File: src/rtl/spare_validity_checker_seq_if.sv
// Bus bundle between the repair-solution selector and the spare validity checker.
interface spare_validity_checker_seq_if #(
    parameter int unsigned N_PIVOT = 8,
    parameter int unsigned DSSS_W  = 8,
    parameter int unsigned RLSS_W  = 4
);
    localparam int unsigned CNT_W = $clog2(N_PIVOT + 1);

    logic                   start;
    logic [1:0]             mode;
    logic [DSSS_W-1:0]      DSSS;
    logic [RLSS_W-1:0]      RLSS;
    logic [7:0]             spare_avail;
    logic [2*N_PIVOT-1:0]   bank_addr;
    logic [3*N_PIVOT-1:0]   must_flag;

    logic                   busy;
    logic                   done;
    logic                   signal_valid;
    logic [7:0]             unused_spare;
    logic [N_PIVOT-1:0]     uncover_must_pivot;
    logic [CNT_W-1:0]       uncover_count;

    modport master (
        output start, mode, DSSS, RLSS, spare_avail, bank_addr, must_flag,
        input  busy, done, signal_valid, unused_spare, uncover_must_pivot, uncover_count
    );

    modport slave (
        input  start, mode, DSSS, RLSS, spare_avail, bank_addr, must_flag,
        output busy, done, signal_valid, unused_spare, uncover_must_pivot, uncover_count
    );
endinterface

File: src/rtl/spare_validity_checker_seq.sv
// Sequential BIRA signal validity check: popcount check, then one must-repair
// pivot per cycle matched (and optionally allocated) against free spares.
module spare_validity_checker_seq #(
    parameter int unsigned N_PIVOT   = 8,
    parameter int unsigned DSSS_W    = 8,
    parameter int unsigned RLSS_W    = 4,
    parameter int unsigned DSSS_ONES = 4,
    parameter int unsigned RLSS_ONES = 2,
    parameter int unsigned CONSUME   = 1
) (
    input logic                         clk,
    input logic                         rst,
    spare_validity_checker_seq_if.slave bus
);
    localparam int unsigned IDX_W = (N_PIVOT > 1) ? $clog2(N_PIVOT) : 1;
    localparam int unsigned CNT_W = $clog2(N_PIVOT + 1);

    typedef enum logic [1:0] {
        S_IDLE,
        S_COUNT,
        S_SCAN,
        S_DONE
    } state_t;

    state_t                     state_q, state_d;
    logic [IDX_W-1:0]           idx_q, idx_d;
    logic [1:0]                 mode_q, mode_d;
    logic [DSSS_W-1:0]          dsss_q, dsss_d;
    logic [RLSS_W-1:0]          rlss_q, rlss_d;
    logic [N_PIVOT-1:0][1:0]    bank_q, bank_d;
    logic [N_PIVOT-1:0][2:0]    flag_q, flag_d;
    logic                       pop_ok_q, pop_ok_d;
    logic                       mode_ok_q, mode_ok_d;
    logic                       busy_q, busy_d;
    logic                       done_q, done_d;
    logic                       valid_q, valid_d;
    logic [7:0]                 unused_q, unused_d;
    logic [N_PIVOT-1:0]         uncover_q, uncover_d;
    logic [CNT_W-1:0]           ucnt_q, ucnt_d;

    logic [2:0]                 cur_flag;
    logic                       cur_bank1;
    logic                       cur_one_hot;
    logic [7:0]                 hits;
    logic [7:0]                 low_bit;

    // Spare-coverage mask for a one-hot must flag; table packed as {row, col, adj}.
    function automatic logic [7:0] spare_mask(input logic [1:0] m, input logic b1,
                                              input logic [2:0] f);
        logic [23:0] tab;
        logic [7:0]  sel;
        case ({m, b1})
            3'b010:  tab = 24'hA0_0A_50;
            3'b011:  tab = 24'h50_05_A0;
            3'b100:  tab = 24'hA0_0B_50;
            3'b101:  tab = 24'h50_07_A0;
            3'b110:  tab = 24'hB0_0B_70;
            3'b111:  tab = 24'h70_07_B0;
            default: tab = 24'h0;
        endcase
        case (f)
            3'b100:  sel = tab[23:16];
            3'b010:  sel = tab[15:8];
            3'b001:  sel = tab[7:0];
            default: sel = 8'h00;
        endcase
        return sel;
    endfunction

    always_comb begin
        state_d     = state_q;
        idx_d       = idx_q;
        mode_d      = mode_q;
        dsss_d      = dsss_q;
        rlss_d      = rlss_q;
        bank_d      = bank_q;
        flag_d      = flag_q;
        pop_ok_d    = pop_ok_q;
        mode_ok_d   = mode_ok_q;
        busy_d      = busy_q;
        done_d      = 1'b0;
        valid_d     = valid_q;
        unused_d    = unused_q;
        uncover_d   = uncover_q;
        ucnt_d      = ucnt_q;

        cur_flag    = flag_q[idx_q];
        cur_bank1   = (bank_q[idx_q] != 2'b01);
        cur_one_hot = (cur_flag == 3'b100) || (cur_flag == 3'b010) || (cur_flag == 3'b001);
        hits        = spare_mask(mode_q, cur_bank1, cur_flag) & unused_q;
        low_bit     = hits & (~hits + 8'd1);

        case (state_q)
            S_IDLE: begin
                if (bus.start) begin
                    state_d   = S_COUNT;
                    idx_d     = '0;
                    mode_d    = bus.mode;
                    dsss_d    = bus.DSSS;
                    rlss_d    = bus.RLSS;
                    bank_d    = bus.bank_addr;
                    flag_d    = bus.must_flag;
                    unused_d  = bus.spare_avail;
                    uncover_d = '0;
                    ucnt_d    = '0;
                    valid_d   = 1'b0;
                    busy_d    = 1'b1;
                end
            end
            S_COUNT: begin
                pop_ok_d  = ($countones(dsss_q) == int'(DSSS_ONES)) &&
                            ($countones(rlss_q) == int'(RLSS_ONES));
                mode_ok_d = (mode_q != 2'd0);
                state_d   = S_SCAN;
            end
            S_SCAN: begin
                // Flagged pivot is uncovered on bad flag, illegal mode or no free spare.
                if (cur_flag != 3'b000) begin
                    if (!cur_one_hot || !mode_ok_q || (hits == 8'h00)) begin
                        uncover_d[idx_q] = 1'b1;
                        ucnt_d           = ucnt_q + CNT_W'(1);
                    end else if (CONSUME != 0) begin
                        unused_d = unused_q & ~low_bit;
                    end
                end
                if (idx_q == IDX_W'(N_PIVOT - 1)) begin
                    state_d = S_DONE;
                    busy_d  = 1'b0;
                    done_d  = 1'b1;
                    valid_d = pop_ok_q && mode_ok_q && (ucnt_d == '0);
                end else begin
                    idx_d = idx_q + IDX_W'(1);
                end
            end
            S_DONE: begin
                state_d = S_IDLE;
            end
            default: state_d = S_IDLE;
        endcase
    end

    always_ff @(posedge clk) begin
        if (rst) begin
            state_q   <= S_IDLE;
            idx_q     <= '0;
            mode_q    <= '0;
            dsss_q    <= '0;
            rlss_q    <= '0;
            bank_q    <= '0;
            flag_q    <= '0;
            pop_ok_q  <= 1'b0;
            mode_ok_q <= 1'b0;
            busy_q    <= 1'b0;
            done_q    <= 1'b0;
            valid_q   <= 1'b0;
            unused_q  <= 8'hFF;
            uncover_q <= '0;
            ucnt_q    <= '0;
        end else begin
            state_q   <= state_d;
            idx_q     <= idx_d;
            mode_q    <= mode_d;
            dsss_q    <= dsss_d;
            rlss_q    <= rlss_d;
            bank_q    <= bank_d;
            flag_q    <= flag_d;
            pop_ok_q  <= pop_ok_d;
            mode_ok_q <= mode_ok_d;
            busy_q    <= busy_d;
            done_q    <= done_d;
            valid_q   <= valid_d;
            unused_q  <= unused_d;
            uncover_q <= uncover_d;
            ucnt_q    <= ucnt_d;
        end
    end

    assign bus.busy               = busy_q;
    assign bus.done               = done_q;
    assign bus.signal_valid       = valid_q;
    assign bus.unused_spare       = unused_q;
    assign bus.uncover_must_pivot = uncover_q;
    assign bus.uncover_count      = ucnt_q;

endmodule
File: src/flat_wrapper.sv
// flat-port wrapper written by rule: the top's interface ports become plain ports
module spare_validity_checker_seq_flat 
#(
    parameter int unsigned N_PIVOT   = 8,
    parameter int unsigned DSSS_W    = 8,
    parameter int unsigned RLSS_W    = 4,
    parameter int unsigned DSSS_ONES = 4,
    parameter int unsigned RLSS_ONES = 2,
    parameter int unsigned CONSUME   = 1
)
  (clk, rst, bus_start, bus_mode, bus_DSSS, bus_RLSS, bus_spare_avail, bus_bank_addr, bus_must_flag, bus_busy, bus_done, bus_signal_valid, bus_unused_spare, bus_uncover_must_pivot, bus_uncover_count);
  spare_validity_checker_seq_if #(.N_PIVOT(N_PIVOT), .DSSS_W(DSSS_W), .RLSS_W(RLSS_W)) bus_i ();
  input logic clk;
  input logic rst;
  input wire logic [$bits(bus_i.start)-1:0] bus_start;
  input wire logic [$bits(bus_i.mode)-1:0] bus_mode;
  input wire logic [$bits(bus_i.DSSS)-1:0] bus_DSSS;
  input wire logic [$bits(bus_i.RLSS)-1:0] bus_RLSS;
  input wire logic [$bits(bus_i.spare_avail)-1:0] bus_spare_avail;
  input wire logic [$bits(bus_i.bank_addr)-1:0] bus_bank_addr;
  input wire logic [$bits(bus_i.must_flag)-1:0] bus_must_flag;
  output wire logic [$bits(bus_i.busy)-1:0] bus_busy;
  output wire logic [$bits(bus_i.done)-1:0] bus_done;
  output wire logic [$bits(bus_i.signal_valid)-1:0] bus_signal_valid;
  output wire logic [$bits(bus_i.unused_spare)-1:0] bus_unused_spare;
  output wire logic [$bits(bus_i.uncover_must_pivot)-1:0] bus_uncover_must_pivot;
  output wire logic [$bits(bus_i.uncover_count)-1:0] bus_uncover_count;
  assign bus_i.start = bus_start;
  assign bus_i.mode = bus_mode;
  assign bus_i.DSSS = bus_DSSS;
  assign bus_i.RLSS = bus_RLSS;
  assign bus_i.spare_avail = bus_spare_avail;
  assign bus_i.bank_addr = bus_bank_addr;
  assign bus_i.must_flag = bus_must_flag;
  assign bus_busy = bus_i.busy;
  assign bus_done = bus_i.done;
  assign bus_signal_valid = bus_i.signal_valid;
  assign bus_unused_spare = bus_i.unused_spare;
  assign bus_uncover_must_pivot = bus_i.uncover_must_pivot;
  assign bus_uncover_count = bus_i.uncover_count;
  spare_validity_checker_seq #(.N_PIVOT(N_PIVOT), .DSSS_W(DSSS_W), .RLSS_W(RLSS_W), .DSSS_ONES(DSSS_ONES), .RLSS_ONES(RLSS_ONES), .CONSUME(CONSUME)) u_core (.clk(clk), .rst(rst), .bus(bus_i));
endmodule
File: config.mk
export PLATFORM = ihp-sg13g2
export DESIGN_NAME = spare_validity_checker_seq_flat
export DESIGN_NICKNAME = d
export VERILOG_FILES = /design/src/rtl/spare_validity_checker_seq_if.sv /design/src/rtl/spare_validity_checker_seq.sv /design/src/flat_wrapper.sv
export SDC_FILE = /design/constraint.sdc
export NUM_CORES = 1
export LEC_CHECK = 0
export BUFFER_PORTS_ARGS = -buffer_cell sg13g2_buf_2
export CORE_ASPECT_RATIO = 1.25
export CORE_MARGIN = 20
export CORE_UTILIZATION = 40
export CTS_BUF_LIST = sg13g2_buf_2
export CTS_CLUSTER_DIAMETER = 40
export DETAILED_ROUTE_END_ITERATION = 10
export GPL_TIMING_DRIVEN = 0
export REMOVE_ABC_BUFFERS = 1
export SETUP_SLACK_MARGIN = 0.3
export SKIP_CTS_REPAIR_TIMING = 1
export SLEW_MARGIN = 20
export SYNTH_ARGS = -nofsm -noshare
export SYNTH_HDL_FRONTEND = slang
export SYNTH_SLANG_ARGS = --single-unit
File: constraint.sdc
create_clock -name clk -period 4.12 [get_ports clk]
set_clock_uncertainty 0.05 [all_clocks]
set_input_delay 0.824 -clock clk [delete_from_list [all_inputs] [get_ports clk]]
set_output_delay 0.824 -clock clk [all_outputs]
set_load 0.005 [all_outputs]
# Word-level counts from Yosys, hierarchy flattened
# Cells that the tools add are included.
# op_classes
n_addsub,13
n_lt_le_gt_ge,2
n_eq_ne,22
mux,34
bitwise,7
n_reduce_logical,24
# ops
cell,n
one-hot mux 24 bit (6 select lines),1
adder 32 bit,4
2-to-1 mux 8 bit,6
"== test 32 x 3 -> 1 bit, second input constant",1
"== test 32 x 4 -> 1 bit, second input constant",1
one-hot mux 8 bit (2 select lines),2
bitwise AND 8 bit,3
one-hot mux 8 bit (3 select lines),1
"== test 3 bit, second input constant",6
2-to-1 mux 4 bit,4
inverter 8 bit,2
adder 1 x 1 -> 2 bit,6
binary-select mux 3 bit (select 3 bit),1
"== test 3 x 2 -> 1 bit, second input constant",3
2-to-1 mux 3 bit,3
"adder 8 x 1 -> 8 bit, second input constant",1
logical NOT 8 bit,1
"inequality test 2 x 1 -> 1 bit, second input constant",4
OR 8 bit,1
one-hot mux 2 bit (4 select lines),1
one-hot mux 4 bit (2 select lines),1
AND reduction 4 bit,2
binary-select mux 2 bit (select 3 bit),1
2-to-1 mux 1 bit,6
other kinds (23),40
# word_totals
register_bits,84
input_bits,65
output_inout_bits,23
wordCells,131

# Depth between registers and ports, before layout
# Gate-level depths: netlist of the first run.
# depth
word_depth,16
depth_mapped,14
depth_no_buf,10

# Least setup slack after synthesis of the first run
# Ideal clock, no wire load.
# synth_path
path_type,reg2reg
startpoint,reg u_core.idx_q[0]
endpoint,reg u_core.valid_q (netlist: u_core.bus.signal_valid)
setup_time_ps,139
t_arrival_ps,1764
required_time_ps,3931
slack_ps,2167
path_stages_with_launch,13
path_buffers,2
synth_period_minus_slack_ps,1953
cell_sequence,dfrbpq_1 -> buf_8 -> mux2_1 -> mux2_1 -> a221oi_1 -> buf_2 -> nor3_2 -> o21ai_1 -> a21o_1 -> nand4_1 -> a21oi_2 -> nand4_1 -> a221oi_1
# synth_between
elab_chain_cells,16
word_cells_on_any_way,34
cone_classes,eq/ne: 12; mux: 11; bitwise: 1; reduce/logical: 10
# synth_rtl
item,line,text
from (decl),spare_validity_checker_seq.sv:26,"logic [IDX_W-1:0] idx_q, idx_d;"
from (signal assigned),spare_validity_checker_seq.sv:161,idx_q <= idx_d;
binary-select mux 2 bit (select 3 bit),spare_validity_checker_seq.sv:88,cur_bank1 = (bank_q[idx_q] != 2'b01);
2-to-1 mux 2 bit (implied by the code),spare_validity_checker_seq.sv:88,
inequality test 2 x 1 -> 1 bit,spare_validity_checker_seq.sv:88,
== test 3 bit / == test 3 x 2 -> 1 bit (equally long branches),spare_validity_checker_seq.sv:52,"case ({m, b1})"
one-hot mux 24 bit (6 select lines),spare_validity_checker_seq.sv:52,
one-hot mux 8 bit (3 select lines),spare_validity_checker_seq.sv:61,case (f)
bitwise AND 8 bit,spare_validity_checker_seq.sv:90,"hits = spare_mask(mode_q, cur_bank1, cur_flag) & unused_q;"
logical NOT 8 bit,spare_validity_checker_seq.sv:119,if (!cur_one_hot || !mode_ok_q || (hits == 8'h00)) begin
logical OR 1 bit,spare_validity_checker_seq.sv:119,
2-to-1 mux 4 bit,spare_validity_checker_seq.sv:119,
2-to-1 mux 4 bit,spare_validity_checker_seq.sv:118,if (cur_flag != 3'b000) begin
2-to-1 mux 4 bit,spare_validity_checker_seq.sv:93,case (state_q)
logical NOT 4 bit,spare_validity_checker_seq.sv:130,valid_d = pop_ok_q && mode_ok_q && (ucnt_d == '0);
logical AND 1 bit,spare_validity_checker_seq.sv:130,
2-to-1 mux 1 bit,spare_validity_checker_seq.sv:126,if (idx_q == IDX_W'(N_PIVOT - 1)) begin
one-hot mux 1 bit (2 select lines),spare_validity_checker_seq.sv:93,
to (signal assigned),spare_validity_checker_seq.sv:171,valid_q <= valid_d;
to (decl),spare_validity_checker_seq.sv:36,"logic valid_q, valid_d;"
# Several ways; a longest one is shown, not always the timed one. The select of a mux whose other input is x is not followed.
# A chain may end at the register's enable or synchronous reset.

# Worst setup path after layout of the first run
# layout_path
startpoint,reg u_core.idx_q[1]
endpoint,reg u_core.valid_q (netlist: u_core.bus.signal_valid)
# Same word-level chain as after synthesis.

==> metrics.yaml, run 1 <==
status:
  status: "finished, violations left"
  violations: "fanout limit"
floorplan:
  core-area_mm2: 0.0208
  taps: 0
  die-area_mm2: 0.0350
  die_h_um: 204
  ios: 88
  start_util_pct: 41.5
  die_w_um: 171
  rows: 42
routing:
  metal2_length_mm: 9.91
  drt_iter0_markers: 212
  route.metal3.wl_mm: 7.34
  dr_wl_metal4_um: 847
  drcViolationCount: 0
  via_per_inst: 5.63
  wl_per_cell_um: 23.3
  wl_mm: 18.1
  vias: 4386
  antenna_left: 0
  first_pass_iters: 4
placed_design:
  gp_congestion: 0.519
  port_buffers: 87
  dp_hpwl_mm: 14.6
power:
  p_sw_share_pct: 20.2
  p_switching_mw: 0.334
  pwr-share-comb_pct: 12.6
  ir_drop_mv: 1.26
  internal_power_mw: 1.32
  p_leak_nw: 690
  power_frac_clock_pct: 16.8
  powerDensity_mw_per_mm2: 162
  sequentialPowerShare_pct: 70.6
critical_path:
  required_ns: 4.27
  rr_worst_depth: 14
  cp_common_cell: "buf_1"
  path_cells: "buf_1 -> buf_1 -> inv_2 -> buf_1 -> mux2_1 -> a221oi_1 -> nor3_2 -> o21ai_1 -> a21o_1 -> nand4_1 -> a21oi_2 -> buf_1 -> nand4_1 -> a221oi_1"
  cp-end-kind: "register"
  worstSetupPathType: "register to register"
  crit_arrival_ns: 3.13
  critPathSlowestCell: "a221oi_1"
  critPathMaxStageDelay_ns: 0.35
  critPathMaxFanout: 8
  critPathLaunchType: "register"
layout:
  layout-drive-gt1-share_pct: 14.0
  area_growth_pct: 18.2
  diodes: 0
  mostFrequentLayoutCells: "139 x nand2_1, 104 x buf_2, 88 x a21oi_1"
  nets: 834
  final_common_cell: "nand2_1"
  fin_util_pct: 49.0
logic_synthesis:
  yosys_warnings: 1
  syn_avg_cell_area_um2: 15.0
  syn_inst: 574
  ys_types: 36
  seq_area_frac_synth_pct: 47.7
  synth-seq-cells: 84
  synth_area_mm2: 0.00863
grt:
  grt_max_degree: 17
  grt_pass1_wl_mm: 28.5
  grt_usage_pct: 7.16
  grt_remaining_overflow: 0
  grt_pass1_vias: 4433
  antenna_found_initial: 0
worst_hold_path:
  hold_depth: 2
  hold_class: "register to register"
clocking:
  clk_latency_ns: 0.34
  cts_buffer_depth: 2
  cts_root_buf: "buf_2"
  cts_htree_levels: 4
  cts_tree: "built"
  cts.sinks: 84
  clk_pin_slew_ns: 0.08
  cts_buffers: 17
timing:
  finalSetupViolations: 0
  slew_viol_final: 0
  maxSlewHeadroom_pct: 82.8
  drv_fanout: 1
  whs_ns: 0.242
  rsz0062_at_grt: "false"
  fin_crit_ns: 2.98
  hold_viol: 0
  worst_pin_slew_ns: 0.431
  fmax_ghz: 0.335
  finalCritPeriodShare_pct: 72.4
run:
  max_cap_viol_count: 0
==> cells by family (layout without fill, tap and decap cells) <==
kind of cell           count (synthesis)  in the layout  share of synthesized area (%)
AND/OR/NAND/NOR                      256            256                           24.1
multiplexers                          21             21                           5.11
flip-flops                            84             84                           47.7
AO/OA/AOI/OAI                        142            142                           15.8
buffers and inverters                 62            184                           5.83
XOR/XNOR                               8              8                           1.35
other                                  1             84                         0.0841
==> power by group through the flow <==
stage	combinational [mW]	sequential, mW	clock (mW)
3_5_place_dp	0.209	1.19	0
3_3_place_gp	0.195	1.19	0
2_1_floorplan	0.126	1.19	0
4_1_cts	0.210	1.17	0.293
5_1_grt	0.236	1.17	0.322
6_report	0.209	1.17	0.278
==> cell type report <==
| type | instances | area (um^2) |
|---|---|---|
| Clock buffer | 17 | 154 |
| Inverter | 19 | 105 |
| Sequential cell | 84 | 4120 |
| Multi-Input combinational cell | 427 | 4000 |
| Fill cell | 1289 | 10600 |
| Timing Repair Buffer | 136 | 1140 |
| Tie cell | 84 | 610 |
| Clock inverter | 12 | 65.3 |
==> Yosys cell counts, drive strengths merged <==
master,count,area share (%)
a22oi,8,1.0
buf,43,4.6
o21ai,32,3.4
nand4,7,0.88
nor4,6,0.76
nand3,12,1.3
and3,2,0.29
nor2b,11,1.2
xnor2,6,1.0
a221oi,5,0.84
nor2,34,2.9
inv,19,1.2
a21o,8,1.2
nand2b,15,1.6
nand3b,1,0.15
tiehi,1,0.084
and2,9,0.95
or3,2,0.29
nand2,139,12
mux4,3,1.3
dfrbpq,84,48
a21oi,89,9.4
nor3,12,1.3
xor2,2,0.34
or4,3,0.50
and4,1,0.17
mux2,18,3.8
or2,2,0.21
==> critical path, delay by kind of cell (launching register included) <==
kind            cells  cell delay [ns]
compound gates      5             1.00
buf+inv             5             0.80
flops               1             0.19
mux                 1             0.24
simple gates        3             0.56
==> stage by stage <==
step	setup WS, ns	TNS [ns]	cells	area (um^2)	power, mW
after floorplan	0.534	0	614	8830	1.31
after detailed placement	1.20	0	750	9980	1.40
final	1.14	0	779	10200	1.66
after global placement	-1.09	-31.80	701	9620	1.39
after CTS	1.16	0	779	10200	1.67
after global routing	0.920	0	779	10200	1.73
==> worst paths after layout <==
check | start | end | slack, ns
worst max register to register | u_core.idx_q[1] | u_core.bus.signal_valid | 1.14
worst max-delay path | u_core.idx_q[1] | u_core.bus.signal_valid | 1.14
worst min-delay path | u_core.bus.uncover_must_pivot[6] | u_core.bus.uncover_must_pivot[6] | 0.24
worst min register to register | u_core.bus.uncover_must_pivot[6] | u_core.bus.uncover_must_pivot[6] | 0.24
==> metal layers <==
metal | global-route usage, % | up-vias | part of all wire [%]
Metal5 | 0 | - | 0.29
Metal4 | 0 | 10 | 4.7
Metal3 | 10.3 | 135 | 40
Metal2 | 19.2 | 1920 | 55
Metal1 | - | 2321 | -
==> sequential cells by signal (all words and copies together) (netlist names), 3 cells and up <==
signal                         count
u_core.idx_q                       3
u_core.bus.uncover_count           4
u_core.bus.unused_spare            8
u_core.bus.uncover_must_pivot      8
u_core.dsss_q                      8
u_core.rlss_q                      4
u_core.bank_q                     16
u_core.flag_q                     24
No activity file was read; power rests on OpenSTA's default activity.
==> inputs of run 2 (changes only) <==
==> constraint.sdc (replaced) <==
create_clock -name clk -period 3 [get_ports clk]
set_clock_uncertainty 0.05 [all_clocks]
set_input_delay 0.6 -clock clk [delete_from_list [all_inputs] [get_ports clk]]
set_output_delay 0.6 -clock clk [all_outputs]
set_load 0.005 [all_outputs]
==> run 2 against run 1 <==
Compared with the run above: the run still ends with fanout limit unresolved; total power increased by 38%; non-clock buffer count increased by 15; design area increased by 1.4%; combinational power increased by 42%; hold slack about the same; wire length increased by 1.5%; die area unchanged; first-iteration DRC count increased by 0.47%; sequential power increased by 38%; core utilization increased by 0.68 points; sequential share of layout area decreased by 0.54 points; critical endpoint unchanged.
==> metrics.yaml, run 2 (same netlist as run 1, synthesis figures left out) <==
layout:
  largest_register: "u_core.flag_q"
  seqCellArea_mm2: 0.00412  # about the same
  largest_register_ffs: 24  # unchanged
  layout-drive-gt1-share_pct: 14.9  # +0.87 points
  fin_area_mm2: 0.0103  # +1.4%
  fin_util_pct: 49.7  # +0.68 points
  mostFrequentLayoutCells: "139 x nand2_1, 108 x buf_2, 88 x a21oi_1"
  fill_cells: 1287  # -0.16%
  largestRegisters: "u_core.flag_q (24), u_core.bank_q (16)"
  nets: 849  # +1.8%
  area_growth_pct: 19.8
  final_common_cell: "nand2_1"
  diodes: 0  # unchanged
  multiInputGateArea_mm2: 0.00400  # unchanged
clocking:
  cts_buffer_depth: 2  # unchanged
  cts_root_buf: "buf_2"
  cts.sinks: 84  # unchanged
  cts_buffers: 17  # unchanged
  clk_latency_ns: 0.34  # about the same
  cts_tree: "built"
  clk_pin_slew_ns: 0.08  # about the same
  cts_htree_levels: 4  # unchanged
routing:
  wl_mm: 18.4  # +1.5%
  wl_per_cell_um: 23.2  # -0.42%
  vias: 4443  # +1.3%
  first_pass_iters: 4  # unchanged
  antenna_left: 0  # unchanged
  via_per_inst: 5.60  # -0.61%
  drt_iter0_markers: 213  # +0.47%
  drcViolationCount: 0  # unchanged
placed_design:
  gp_congestion: 0.519  # unchanged
  dp_slack_ns: 0.0797  # -1.12 ns
  postPlaceCellArea_mm2: 0.00998  # unchanged
  dp_hpwl_mm: 14.6  # unchanged
  port_buffers: 87  # unchanged
critical_path:
  crit_arrival_ns: 2.76  # -0.37 ns
  required_ns: 3.15  # -1.12 ns
  critPathMaxFanout: 8  # unchanged
  rr_worst_depth: 22  # +8
  worstSetupPathType: "register to register"
  critPathLaunchType: "register"
  cp-end-kind: "register"
grt:
  grt_max_degree: 17  # unchanged
  grt_pass1_vias: 4433  # unchanged
  antenna_found_initial: 0  # unchanged
  grt_pass1_wl_mm: 28.5  # unchanged
  grt_remaining_overflow: 0  # unchanged
  grt_usage_pct: 7.16  # unchanged
status:
  status: "finished, violations left"
  violations: "fanout limit"
timing:
  maxSlewHeadroom_pct: 84.1  # +1.2 points
  fin_crit_ns: 2.60  # -0.381 ns
  hold_viol: 0  # unchanged
  drv_fanout: 1  # unchanged
  finalSetupViolations: 0  # unchanged
  fin_tns_setup_ns: 0  # unchanged
  fmax_ghz: 0.385  # +15%
  worst_pin_slew_ns: 0.400  # -0.0311 ns
  finalCritPeriodShare_pct: 86.7  # +14 points
  slew_viol_final: 0  # unchanged
  layout_setup_ws_ns: 0.399  # -0.739 ns
  rsz0062_at_grt: "true"
power:
  powerDensity_mw_per_mm2: 221  # +36%
  p_leak_nw: 682  # -1.1%
  ir_drop_mv: 1.75  # +39%
  total_power_mw: 2.28  # +38%
floorplan:
  rows: 42  # unchanged
  die_h_um: 204  # unchanged
  ios: 88  # unchanged
  taps: 0  # unchanged
  core-area_mm2: 0.0208  # unchanged
  die-area_mm2: 0.0350  # unchanged
  die_w_um: 171  # unchanged
  start_util_pct: 41.5  # unchanged
run:
  max_cap_viol_count: 0  # unchanged
worst_hold_path:
  hold_class: "register to register"
  hold_depth: 2  # unchanged
run 2: routing by layer:
| layer | GRT usage (%) | vias up | wire [um] | share of wire [%] |
|---|---|---|---|---|
| Metal3 | 10.3 | 118 | 7410 | 40 |
| Metal4 | 0 | 0 | 596 | 3.2 |
| Metal1 | - | 2353 | - | - |
| Metal5 | 0 | - | 0 | 0 |
| Metal2 | 19.2 | 1972 | 10400 | 57 |
run 2: critical path, cell delays in order (launching register included):
cell and delay, ns:
dfrbpq_1 0.19, buf_1 0.17, buf_4 0.18, inv_2 0.04, buf_4 0.10, mux2_1 0.16, a221oi_1 0.08, buf_2 0.11
buf_1 0.07, buf_1 0.06, buf_1 0.07, buf_1 0.06, buf_1 0.07, buf_1 0.07, buf_1 0.07, buf_1 0.07
buf_1 0.08, o21ai_1 0.09, a21oi_1 0.11, a21oi_2 0.12, buf_2 0.15, nand4_1 0.14, a221oi_1 0.15
run 2: layout make-up:
type                    count  area share [%]
clock buffers              17            1.49
clock inverters            12           0.632
inverters                  19            1.04
multi-input cells         427            38.7
flip-flops and latches     84            39.8
tie cells                  84            5.90
repair buffers            151            12.4
run 2: path summary, 6_finish.rpt:
path	from	end	slack, ns
min	u_core.bus.uncover_must_pivot[6]	u_core.bus.uncover_must_pivot[6]	0.24
max reg2reg	u_core.idx_q[1]	u_core.bus.signal_valid	0.40
max	u_core.idx_q[1]	u_core.bus.signal_valid	0.40
min reg2reg	u_core.bus.uncover_must_pivot[6]	u_core.bus.uncover_must_pivot[6]	0.24
run 2: per-stage QoR:
step | std cells | hold WS (ns)
finish | 794 | 0.242
global placement | 701 | 0.223
CTS | 779 | 0.245
floorplan | 614 | 0.219
global route | 794 | 0.270
detailed placement | 750 | 0.226
run 2: power by group:
part	total (mW)	switching (mW)	internal, mW
sequential	1.61	0.0337	1.57
combinational	0.297	0.171	0.126
clock	0.380	0.257	0.123
==> inputs of run 3 (changes only) <==
--- a/config.mk
+++ b/config.mk
@@ -9,7 +9,6 @@
 export CORE_ASPECT_RATIO = 1.25
 export CORE_MARGIN = 20
 export CORE_UTILIZATION = 40
-export CTS_BUF_LIST = sg13g2_buf_2
 export CTS_CLUSTER_DIAMETER = 40
 export DETAILED_ROUTE_END_ITERATION = 10
 export GPL_TIMING_DRIVEN = 0
==> constraint.sdc (replaced) <==
create_clock -name clk -period 3.05 [get_ports clk]
set_clock_uncertainty 0.05 [all_clocks]
set_input_delay 0.61 -clock clk [delete_from_list [all_inputs] [get_ports clk]]
set_output_delay 0.61 -clock clk [all_outputs]
set_load 0.005 [all_outputs]
==> run 3 against run 2 <==
Compared with the run above: combinational power down 2%; wire length down 0.33%; largest power group unchanged; the flow still finishes with violations (fanout limit); hold slack worse by 0.0082 ns; global-route usage up 0.057 points; cell count down 0.50%.
==> metrics.yaml, run 3 (same netlist as run 1, synthesis figures left out) <==
status:
  status: "finished, violations left"
  violations: "fanout limit"
power:
  powerDensity_mw_per_mm2: 280  # +27%
  total_power_mw: 3.05  # +34%
  p_leak_nw: 668  # -2.0%
  ir_drop_mv: 2.82  # +61%
critical_path:
  crit_arrival_ns: 2.73  # -0.03 ns
  worstSetupPathType: "register to register"
  path_cells: "buf_1 -> buf_2 -> inv_2 -> buf_4 -> mux2_1 -> a221oi_1 -> buf_2 -> buf_1 -> buf_1 -> buf_1 -> buf_1 -> buf_1 -> buf_1 -> buf_1 -> buf_1 -> buf_1 -> nand2_1 -> a21oi_1 -> a21oi_2 -> buf_2 -> and4_1 -> or3_1"
  cp-end-kind: "register"
  critPathTopFamily: "buffers and inverters"
  cp_common_cell: "buf_1"
  critPathLaunchType: "register"
  critPathSlowestCell: "mux2_1"
  critPathMaxFanout: 8  # unchanged
  cp_num_buf_inv: 15  # unchanged
  required_ns: 3.17  # +0.02 ns
  critPathMaxStageDelay_ns: 0.19  # about the same
routing:
  wl_per_cell_um: 23.2  # +0.18%
  drcViolationCount: 0  # unchanged
  via_per_inst: 5.58  # -0.24%
  wl_mm: 18.4  # -0.33%
  antenna_left: 0  # unchanged
  metal2_length_mm: 10.1  # -2.8%
  vias: 4410  # -0.74%
  first_pass_iters: 4  # unchanged
  route.metal3.wl_mm: 7.32  # -1.2%
  drt_iter0_markers: 206  # -3.3%
  dr_wl_metal4_um: 889  # +49%
floorplan:
  taps: 0  # unchanged
  rows: 42  # unchanged
  die-area_mm2: 0.0350  # unchanged
  die_h_um: 204  # unchanged
  start_util_pct: 41.5  # unchanged
  core-area_mm2: 0.0208  # unchanged
  die_w_um: 171  # unchanged
  ios: 88  # unchanged
timing:
  fmax_ghz: 0.383  # -0.37%
  finalCritPeriodShare_pct: 85.6  # -1.1 points
  maxSlewHeadroom_pct: 82.6  # -1.5 points
  drv_fanout: 1  # unchanged
  fin_crit_ns: 2.61  # +0.00975 ns
  rsz0062_at_grt: "false"
  finalSetupViolations: 0  # unchanged
  slew_viol_final: 0  # unchanged
  hold_viol: 0  # unchanged
  worst_pin_slew_ns: 0.437  # +0.0374 ns
  fin_tns_setup_ns: 0  # unchanged
layout:
  nets: 845  # -0.47%
  layout-drive-gt1-share_pct: 14.8  # -0.051 points
  fin_util_pct: 52.4  # +2.7 points
  largest_register_ffs: 24  # unchanged
  largestRegisters: "u_core.flag_q (24), u_core.bank_q (16)"
  fin_area_mm2: 0.0109  # +5.4%
  largest_register: "u_core.flag_q"
  area_growth_pct: 26.3
  mostFrequentLayoutCells: "139 x nand2_1, 92 x buf_2, 88 x a21oi_1"
  diodes: 0  # unchanged
  final_common_cell: "nand2_1"
  final_cells: 790  # -0.50%
placed_design:
  dp_hpwl_mm: 14.6  # unchanged
  port_buffers: 87  # unchanged
  gp_congestion: 0.519  # unchanged
  placedCellCount: 750  # unchanged
  postPlaceCellArea_mm2: 0.00998  # unchanged
run:
  max_cap_viol_count: 0  # unchanged
clocking:
  cts_htree_levels: 4  # unchanged
  cts_tree: "built"
  cts_buffer_depth: 2  # unchanged
  clk_latency_ns: 0.29  # -0.05 ns
  cts.sinks: 84  # unchanged
  cts_buffers: 17  # unchanged
  cts_root_buf: "buf_8"
  clk_pin_slew_ns: 0.03  # -0.05 ns
grt:
  grt_pass1_wl_mm: 28.7  # +0.83%
  antenna_found_initial: 0  # unchanged
  grt_max_degree: 17  # unchanged
  grt_usage_pct: 7.22  # +0.057 points
  grt_pass1_vias: 4461  # +0.63%
  grt_remaining_overflow: 0  # unchanged
worst_hold_path:
  hold_class: "register to register"
-- run 3: where the power goes --
group	internal (mW)	total (mW)	switching (mW)
sequential	1.56	1.60	0.0333
clock	0.796	1.16	0.368
combinational	0.123	0.290	0.167
total	2.48	3.05	0.568
-- run 3: final cells by class --
cell class                      count  area, um^2
Fill cell                        1234        9910
Inverter                           19         107
Timing Repair Buffer              147        1250
Clock buffer                       17         749
Clock inverter                     12        65.3
Sequential cell                    84        4120
Multi-Input combinational cell    427        4000
Tie cell                           84         610
-- run 3: final timing paths --
path | start | endpoint | slack [ns] | cells past startpoint
max | u_core.idx_q[1] | u_core.bus.uncover_count[1] | 0.44 | 22
max reg2reg | u_core.idx_q[1] | u_core.bus.uncover_count[1] | 0.44 | 22
min | u_core.bus.uncover_must_pivot[6] | u_core.bus.uncover_must_pivot[6] | 0.23 | 2
min reg2reg | u_core.bus.uncover_must_pivot[6] | u_core.bus.uncover_must_pivot[6] | 0.23 | 2
-- run 3: through the flow --
step           worst slack, ns  hold slack, ns
4_1_cts                  0.122           0.234
3_3_place_gp             -1.94           0.223
3_5_place_dp             0.130           0.226
5_1_grt                  0.256           0.257
6_report                 0.440           0.234
2_1_floorplan           -0.322           0.219
-- run 3: metal layers --
| metal | GRT usage [%] | part of all wire, % |
|---|---|---|
| Metal4 | 0.180 | 4.8 |
| Metal2 | 19.3 | 55 |
| Metal5 | 0 | 0.16 |
| Metal3 | 10.3 | 40 |
-- run 3: worst min-delay path, stage by stage, from the launching register on --
cell	delay (ns)
dfrbpq_1	0.17
nand2_1	0.04
o21ai_1	0.04
